**src/rtl/disp_pkg.sv**
```systemverilog
// Shared types and constants for the seven-segment scan controller.
package disp_pkg;

    typedef enum logic [0:0] {
        ST_BLANK = 1'b0,
        ST_ON    = 1'b1
    } state_e;

    localparam int unsigned DEF_N_DIG     = 3;
    localparam int unsigned DEF_PRESC_W   = 16;
    localparam int unsigned DEF_PRESC_DIV = 10000;
    localparam int unsigned DEF_BLANK_CYC = 8;

    // Glyphs as {g,f,e,d,c,b,a}, active-high
    localparam logic [6:0] SEG_0 = 7'h3F;
    localparam logic [6:0] SEG_1 = 7'h06;
    localparam logic [6:0] SEG_2 = 7'h5B;
    localparam logic [6:0] SEG_3 = 7'h4F;
    localparam logic [6:0] SEG_4 = 7'h66;
    localparam logic [6:0] SEG_5 = 7'h6D;
    localparam logic [6:0] SEG_6 = 7'h7D;
    localparam logic [6:0] SEG_7 = 7'h07;
    localparam logic [6:0] SEG_8 = 7'h7F;
    localparam logic [6:0] SEG_9 = 7'h6F;
    localparam logic [6:0] SEG_A = 7'h77;
    localparam logic [6:0] SEG_B = 7'h7C;
    localparam logic [6:0] SEG_C = 7'h39;
    localparam logic [6:0] SEG_D = 7'h5E;
    localparam logic [6:0] SEG_E = 7'h79;
    localparam logic [6:0] SEG_F = 7'h71;

endpackage

```
**src/rtl/seg7_hex_dec.sv**
```systemverilog
// Combinational hex nibble to seven-segment glyph decoder.
module seg7_hex_dec
    import disp_pkg::*;
(
    input  logic [3:0] nib,
    output logic [6:0] seg_c
);

    always_comb begin
        seg_c = SEG_0;
        case (nib)
            4'h0: seg_c = SEG_0;
            4'h1: seg_c = SEG_1;
            4'h2: seg_c = SEG_2;
            4'h3: seg_c = SEG_3;
            4'h4: seg_c = SEG_4;
            4'h5: seg_c = SEG_5;
            4'h6: seg_c = SEG_6;
            4'h7: seg_c = SEG_7;
            4'h8: seg_c = SEG_8;
            4'h9: seg_c = SEG_9;
            4'hA: seg_c = SEG_A;
            4'hB: seg_c = SEG_B;
            4'hC: seg_c = SEG_C;
            4'hD: seg_c = SEG_D;
            4'hE: seg_c = SEG_E;
            4'hF: seg_c = SEG_F;
            default: seg_c = SEG_0;
        endcase
    end

endmodule

```
**src/rtl/disp_scan_ctrl.sv**
```systemverilog
// Multiplexed seven-segment scan controller with blank gaps and frame-aligned
// double-buffered updates. Optional brightness gating via DISP_DIM_EN.
module disp_scan_ctrl
    import disp_pkg::*;
#(
    parameter int unsigned N_DIG     = DEF_N_DIG,
    parameter int unsigned PRESC_W   = DEF_PRESC_W,
    parameter int unsigned PRESC_DIV = DEF_PRESC_DIV,
    parameter int unsigned BLANK_CYC = DEF_BLANK_CYC
) (
    input  logic                 clk,
    input  logic                 rst,
`ifdef DISP_DIM_EN
    input  logic [3:0]           bright,
`endif
    input  logic                 upd_valid,
    input  logic [4*N_DIG-1:0]   upd_data,
    output logic                 upd_ready,
    output logic [N_DIG-1:0]     transistor,
    output logic [6:0]           d7sp,
    output logic                 frame_tick
);

    localparam int unsigned IDX_W = (N_DIG > 1) ? $clog2(N_DIG) : 1;
    localparam int unsigned DAT_W = 4 * N_DIG;
    localparam logic [PRESC_W-1:0] BLANK_LAST = PRESC_W'(BLANK_CYC - 1);
    localparam logic [PRESC_W-1:0] ON_LAST    = PRESC_W'(PRESC_DIV - 1);
    localparam logic [IDX_W-1:0]   IDX_LAST   = IDX_W'(N_DIG - 1);

    state_e             state, state_n;
    logic [PRESC_W-1:0] cnt, cnt_n;
    logic [IDX_W-1:0]   idx, idx_n;
    logic [DAT_W-1:0]   active, active_n, shadow, shadow_n;
    logic               pend, pend_n;
    logic               boundary, xfer, commit;
    logic [3:0]         nib;
    logic [6:0]         seg_dec;
    logic [N_DIG-1:0]   transistor_n;
    logic [6:0]         d7sp_n;
    logic               frame_tick_n, upd_ready_n;
`ifdef DISP_DIM_EN
    logic [3:0]         sub, sub_n;
`endif

    seg7_hex_dec u_dec (
        .nib   (nib),
        .seg_c (seg_dec)
    );

    // State and output registers
    always_ff @(posedge clk) begin
        if (rst) begin
            state      <= ST_BLANK;
            cnt        <= '0;
            idx        <= '0;
            active     <= '0;
            shadow     <= '0;
            pend       <= 1'b0;
            transistor <= '0;
            d7sp       <= '0;
            frame_tick <= 1'b0;
            upd_ready  <= 1'b1;
`ifdef DISP_DIM_EN
            sub        <= '0;
`endif
        end else begin
            state      <= state_n;
            cnt        <= cnt_n;
            idx        <= idx_n;
            active     <= active_n;
            shadow     <= shadow_n;
            pend       <= pend_n;
            transistor <= transistor_n;
            d7sp       <= d7sp_n;
            frame_tick <= frame_tick_n;
            upd_ready  <= upd_ready_n;
`ifdef DISP_DIM_EN
            sub        <= sub_n;
`endif
        end
    end

    // Scan sequencing and shadow/active buffer next values
    always_comb begin
        state_n  = state;
        cnt_n    = cnt + PRESC_W'(1);
        idx_n    = idx;
        boundary = 1'b0;
        case (state)
            ST_BLANK: begin
                if (cnt == BLANK_LAST) begin
                    state_n = ST_ON;
                    cnt_n   = '0;
                end
            end
            ST_ON: begin
                if (cnt == ON_LAST) begin
                    state_n = ST_BLANK;
                    cnt_n   = '0;
                    if (idx == IDX_LAST) begin
                        idx_n    = '0;
                        boundary = 1'b1;
                    end else begin
                        idx_n = idx + IDX_W'(1);
                    end
                end
            end
            default: state_n = ST_BLANK;
        endcase

        xfer     = upd_valid && upd_ready;
        commit   = boundary && pend;
        active_n = commit ? shadow : active;
        shadow_n = xfer ? upd_data : shadow;
        pend_n   = commit ? 1'b0 : (xfer ? 1'b1 : pend);

        nib = '0;
        for (int i = 0; i < int'(N_DIG); i++) begin
            if (idx_n == IDX_W'(i)) nib = active_n[4*i +: 4];
        end
    end

    // Registered output values; segments only change on entry to or within BLANK
    always_comb begin
        transistor_n = '0;
        d7sp_n       = d7sp;
        frame_tick_n = boundary;
        upd_ready_n  = !pend_n;
`ifdef DISP_DIM_EN
        sub_n = (state == ST_BLANK && state_n == ST_ON) ? 4'd0 : sub + 4'd1;
        if (state_n == ST_ON && sub_n <= bright) transistor_n = N_DIG'(1) << idx_n;
`else
        if (state_n == ST_ON) transistor_n = N_DIG'(1) << idx_n;
`endif
        if (state_n == ST_BLANK) d7sp_n = seg_dec;
    end

endmodule
```
**config.mk**
```make
export PLATFORM = ihp-sg13g2
export DESIGN_NAME = disp_scan_ctrl
export DESIGN_NICKNAME = d
export VERILOG_FILES = /design/src/rtl/disp_pkg.sv /design/src/rtl/seg7_hex_dec.sv /design/src/rtl/disp_scan_ctrl.sv
export SDC_FILE = /design/constraint.sdc
export NUM_CORES = 1
export LEC_CHECK = 0
export ABC_AREA = 1
export BUFFER_PORTS_ARGS = -buffer_cell sg13g2_buf_1
export CORE_MARGIN = 25
export CORE_UTILIZATION = 45
export CTS_CLUSTER_DIAMETER = 30
export DETAILED_ROUTE_END_ITERATION = 7
export PLACE_DENSITY = 0.74
export SLEW_MARGIN = 20
export SYNTH_ARGS = -nofsm -noshare
export SYNTH_HDL_FRONTEND = slang
export SYNTH_HIERARCHICAL = 1
export SYNTH_SLANG_ARGS = --single-unit
```
**constraint.sdc**
```tcl
create_clock -name clk -period 2.1 [get_ports clk]
set_input_delay 0.42 -clock clk [delete_from_list [all_inputs] [get_ports clk]]
set_output_delay 0.42 -clock clk [all_outputs]
set_load 0.01 [all_outputs]
```
# Yosys cells after proc, flatten, opt, wreduce, memory -nomap -nowiden
# Memories as Yosys holds them, arrays and structs flattened. A register that Yosys moved wholly into a read port is not among the register bits.
# Cells that the tools add are included.
# W data, S select, Z words.
[op_classes] addsub=2 mul=0 div=0 magnitude_cmp=0 n_eq_ne=5 shifts=1 n_mux=18 bitwise=2 reduce_logical=6
[op_table] cell="$mux W16" n=2
[op_table] cell="$pmux W16 S2" n=1
[op_table] cell="$add A16 B1 Y16 const B" n=1
[op_table] cell="$eq A16 B14 Y1 const B" n=1
[op_table] cell="$eq A16 B3 Y1 const B" n=1
[op_table] cell="$mux W12" n=1
[op_table] cell="$mux W4" n=3
[op_table] cell="$mux W1" n=7
[op_table] cell="$mux W2" n=3
[op_table] cell="$eq A2 B2 Y1 const B" n=2
[op_table] cell="$shl A1 B2 Y3 const A" n=1
[op_table] cell="$add A2 B1 Y2 const B" n=1
[op_table] cell="$eq A2 B1 Y1 const B" n=1
[op_table] cell="$logic_and A1 B1 Y1" n=2
[op_table] cell="$logic_not A1 Y1" n=2
[op_table] cell="$logic_not A2 Y1" n=1
[op_table] cell="$not A1 Y1" n=2
[op_table] cell="$pmux W1 S2" n=1
[op_table] cell="$reduce_or A2 Y1" n=1
[totals] regBits=49 latchBits=0 mem_bits_rw=0 rom_bits=112 inputBits=15 output_inout_bits=12 elab_cells=44 mem_count=1
[memory_table] memory="(no name shown)" words=16 width=7 read_ports=1 rd_ports_with_merged_regs=1 wr=0 line="seg7_hex_dec.sv:11" source="case (nib)"

# Logic depth before layout (Yosys ltp)
[logic_depth] word_depth=9 depth_mapped=20 depth_no_buf=19

# Cells and area by module
# Netlist, hierarchy kept.
[modules_own_cells] mod="disp_scan_ctrl" instances=1 cells_each=284 area_per_inst_um2=4692.0 seq_area_each_um2=2743.4
[modules_own_cells] mod="seg7_hex_dec" instances=1 cells_each=37 area_per_inst_um2=312.1 seq_area_each_um2=0.0

# Least setup slack after synthesis
# Ideal clock, no wire load.
[synth_path] kind="register to register" from="register cnt[12]" to="register d7sp[3]" setup_ps=124 t_arrival_ps=1783 path_slack_ps=192 path_stages_with_launch=19 n_path_buf=1 cell_sequence="dfrbpq_1 -> inv_1 -> nand3b_1 -> nor3_1 -> nand2_2 -> nor2_1 -> nand2_1 -> nor2_2 -> buf_2 -> nand3_1 -> nand3_1 -> nand3_1 -> nand2_2 -> nand2_2 -> nor2_2 -> nor2_1 -> nor2_1 -> o21ai_1 -> a21oi_1"
[synth_between] elab_chain_cells=8 elab_cells_between_ends=18 classes_between="eq/ne (4); mux (11); reduce/logical (3)"
[synth_lines] item="start, declared" line="disp_scan_ctrl.sv:31" source="logic [PRESC_W-1:0] cnt, cnt_n;"
[synth_lines] item="start signal, assigned" line="disp_scan_ctrl.sv:68" source="cnt <= cnt_n;"
[synth_lines] item="$eq A16 B14 Y1 (*)" line="disp_scan_ctrl.sv:97" source="if (cnt == ON_LAST) begin"
[synth_lines] item="$mux W1" line="disp_scan_ctrl.sv:97"
[synth_lines] item="$mux W1" line="disp_scan_ctrl.sv:89" source="case (state)"
[synth_lines] item="$logic_and A1 B1 Y1" line="disp_scan_ctrl.sv:112" source="commit = boundary && pend;"
[synth_lines] item="$mux W12" line="disp_scan_ctrl.sv:113" source="active_n = commit ? shadow : active;"
[synth_lines] item="$mux W4 (2 in series)" line="disp_scan_ctrl.sv:119" source="if (idx_n == IDX_W'(i)) nib = active_n[4*i +: 4];"
[synth_lines] item="$mux W4 (*)" line="disp_scan_ctrl.sv:119"
[synth_lines] item="via nib[1]" line="disp_scan_ctrl.sv:36" source="logic [3:0] nib;"
[synth_lines] item="end, declared" line="disp_scan_ctrl.sv:20" source="output logic [6:0] d7sp,"
# The timed path passes the listed nets; every way through them passes the cells marked *.
# A chain may end at the register's enable or synchronous reset.

# Worst setup path in the final report
[layout_path] from="register cnt[10]" to="register d7sp[1]"
# The elaborated chain is that of the path after synthesis.

==> flow_metrics.tcl <==
set metrics [dict create \
    totalPowerFinal_w 0.001916 \
    grt.overflow.total 0 \
    antenna_found_initial 0 \
    fmax_ghz 0.4793 \
    cp_slowest_cell "dfrbpq_1" \
    power.switching_w 0.0002681 \
    clock_latency_ps 230 \
    status "complete, no violations" \
    ys_warn_count 4 \
    cts_root_buf "buf_4" \
    grt_max_degree 9 \
    p_seq_share_pct 77.0 \
    dr.pass1.iters 4 \
    cp-start-kind "flip-flop" \
    design.core.area_um2 10680 \
    ys_seq_area_share_pct 54.82 \
    required_ps 2210 \
    cts_buffers 9 \
    peakVddDrop_mv 3.043 \
    clkTransAtPathRegs_ps 50 \
    chipHeight_um 155.5 \
    p_int_w 0.001647 \
    cts-hold-fix-buffers 0 \
    die_w_um 155.5 \
    totalNegativeSetupSlack_ps 0 \
    clkPwrFrac_pct 19.1 \
    period_share_pct 99.36 \
    crit_arrival_ps 2200 \
    ys.flop_type "dfrbpq_1" \
    cp_top_family "simple AND/OR/NAND/NOR gates" \
    io_buffers 26 \
    pin_count 27 \
    die-area_um2 24160 \
    num_rows 27 \
    path_max_fanout 5 \
    fin_nets 466 \
    power_density_nw_per_um2 310.3 \
    layout_min_cycle_time_ps 2087 \
    rsz0062_at_grt "yes" \
    slew_headroom_pct 90.01 \
    setup_viol 0 \
    drc 0 \
    drv_slew 0 \
    numPlacedInstances 420 \
    synth_area_um2 5004 \
    tapCellCount 0 \
    grt_use_total_pct 4.716 \
    diodes 0 \
    cts_buffer_depth 2 \
    drt-total-wl_mm 8.479 \
    hpwl_mm 6.267 \
    drive_gt1_share_pct 13.81 \
    vias 2353 \
    antenna_left 0 \
    p_sw_share_pct 13.99 \
    holdWs_ps 285.8 \
    synth_top_area_share_pct 54.82 \
    ys_top_cells_by_count "dfrbpq_1, inv_1, nand3_1" \
    critPathMaxStageDelay_ps 200 \
    hold_violations 0 \
    syn_to_final_growth_pct 23.35 \
    p_leak_nw 306.8 \
    ys_types 27 \
    initial_core_util_pct 46.86 \
    critical_path_class "reg -> reg" \
    drv_fanout 0 \
    viasPerCell 5.241 \
    maxCapViolCount 0 \
    drt_iter0_drc 133 \
    stdcell_count 449 \
    grt_pass1_wl_mm 13.08 \
    holdCritPathClass "reg -> reg" \
    synth_area_leaders "dfrbpq_1, nand3_1, o21ai_1" \
    worstMarginPinSlew_ps 250.5 \
    post-synth-top-count-cell "dfrbpq_1" \
    synth_cells 321 \
    fin_skew_ps 2.851 \
    avgSynthCellArea_um2 15.59 \
    cts_tree "built" \
    wl_per_cell_um 18.88 \
    cp.buffers_inverters 4 \
    fin_util_pct 57.80 \
    cts.sinks 56 \
    cp_cell_sequence "nand2_1 -> nor3_2 -> and2_1 -> nand2_2 -> nor2_2 -> nand2_2 -> nor2_2 -> nand2_2 -> buf_8 -> buf_1 -> nand2b_1 -> nand3_1 -> nand3_1 -> buf_4 -> buf_1 -> nand3_1 -> o21ai_1 -> o21ai_1 -> a21oi_1" \
    critPathCaptureType "flip-flop" \
    place.gp.congestion 0.4935 \
    yosys_register_bits 56 \
    grt_pass1_vias 2304 \
    p_comb_share_pct 3.8 \
    synth_top_area_cell "dfrbpq_1" \
    htree_levels 3 \
]
==> path summary, 6_finish.rpt <==
path / startpoint / end / slack, ps / cells past startpoint
worst min-delay path: cnt[0]$_SDFF_PP0_ / cnt[0]$_SDFF_PP0_ / 290 / 1
worst max-delay path: cnt[10]$_SDFF_PP0_ / d7sp[1]$_SDFFE_PP0N_ / 10 / 19
worst max register to register: cnt[10]$_SDFF_PP0_ / d7sp[1]$_SDFFE_PP0N_ / 10 / 19
worst min register to register: cnt[0]$_SDFF_PP0_ / cnt[0]$_SDFF_PP0_ / 290 / 1
==> power by group through the flow <==
stage          Sequential, W  Combinational [W]  Clock, W
6_report             0.00148          0.0000731  0.000367
5_1_grt              0.00148          0.0000858  0.000421
4_1_cts              0.00148          0.0000724  0.000383
3_5_place_dp         0.00150          0.0000722         0
3_3_place_gp         0.00150          0.0000705         0
2_1_floorplan        0.00150          0.0000470         0
==> kinds of logic (layout without fill, tap and decap cells) <==
kind of cell    Yosys count  count (layout)  synth area share (%)
compound gates           49              49                 8.883
buf+inv                  55             128                 6.708
flops                    56              56                 54.82
other cells               1              56                0.1450
simple gates            160             160                 29.44
==> repair_timing <==
action                     CTS  global route
setup buffers                6            17
setup endpoints to repair    6             7
gates resized for setup      1            33
pin swaps                    3            27
==> worst reg2reg max path, stage by stage (launching register included) <==
cell,delay [ps]
dfrbpq_1,200
nand2_1,110
nor3_2,110
and2_1,130
nand2_2,70
nor2_2,100
nand2_2,60
nor2_2,140
nand2_2,110
buf_8,100
buf_1,70
nand2b_1,60
nand3_1,130
nand3_1,80
buf_4,110
buf_1,110
nand3_1,100
o21ai_1,60
o21ai_1,70
a21oi_1,60
==> per-layer routing <==
layer | global-route usage (%) | vias to the layer above | wire [um] | part of all wire [%]
Metal1 | - | 1300 | - | -
Metal2 | 11.82 | 1024 | 4672 | 55
Metal3 | 7.527 | 29 | 3625 | 43
Metal4 | 0 | 0 | 181 | 2.1
Metal5 | 0 | - | 0 | 0
==> state kept, by name, summed over array words and instances, names as in the netlist <==
register / count
active: 12
upd_ready: 1
pend: 1
cnt: 16
transistor: 3
state: 1
idx: 2
d7sp: 7
shadow: 12
frame_tick: 1
==> placed cells by master, fill, tap and decap left out <==
| master | n |
|---|---|
| nor3_1 | 13 |
| inv_1 | 40 |
| dfrbpq_2 | 2 |
| nand2b_2 | 1 |
| nor4_1 | 2 |
| nand2_2 | 13 |
| nor2_2 | 11 |
| a21oi_1 | 21 |
| nor2_1 | 24 |
| nand2b_1 | 13 |
| nand3b_1 | 3 |
| nand4_1 | 3 |
| o21ai_1 | 28 |
| buf_4 | 13 |
| tiehi | 56 |
| buf_8 | 3 |
| inv_4 | 1 |
| and4_1 | 1 |
| nor2b_2 | 1 |
| nand2_1 | 15 |
| nor3_2 | 8 |
| dfrbpq_1 | 54 |
| and3_1 | 12 |
| nor2b_1 | 5 |
| inv_2 | 3 |
| nand3_1 | 33 |
| buf_1 | 62 |
| buf_2 | 6 |
| and2_1 | 2 |
==> per-stage QoR <==
stage / instance area [um^2] / worst slack (ps)
finish: 6173 / 13.41
global route: 6173 / -112.4
CTS: 5902 / 17.82
detailed placement: 5719 / -41.93
global placement: 5719 / 69.49
floorplan: 5403 / 192.4
==> layout make-up <==
type                       instances  area (um^2)
sequential                        56         2747
fill                             592         4507
multi-input combinational        209         2005
inverter                          44        250.4
timing repair buffer              75        633.2
tie                               56        406.4
clock buffer                       9        130.6
Power figures use the tool's default switching activity.
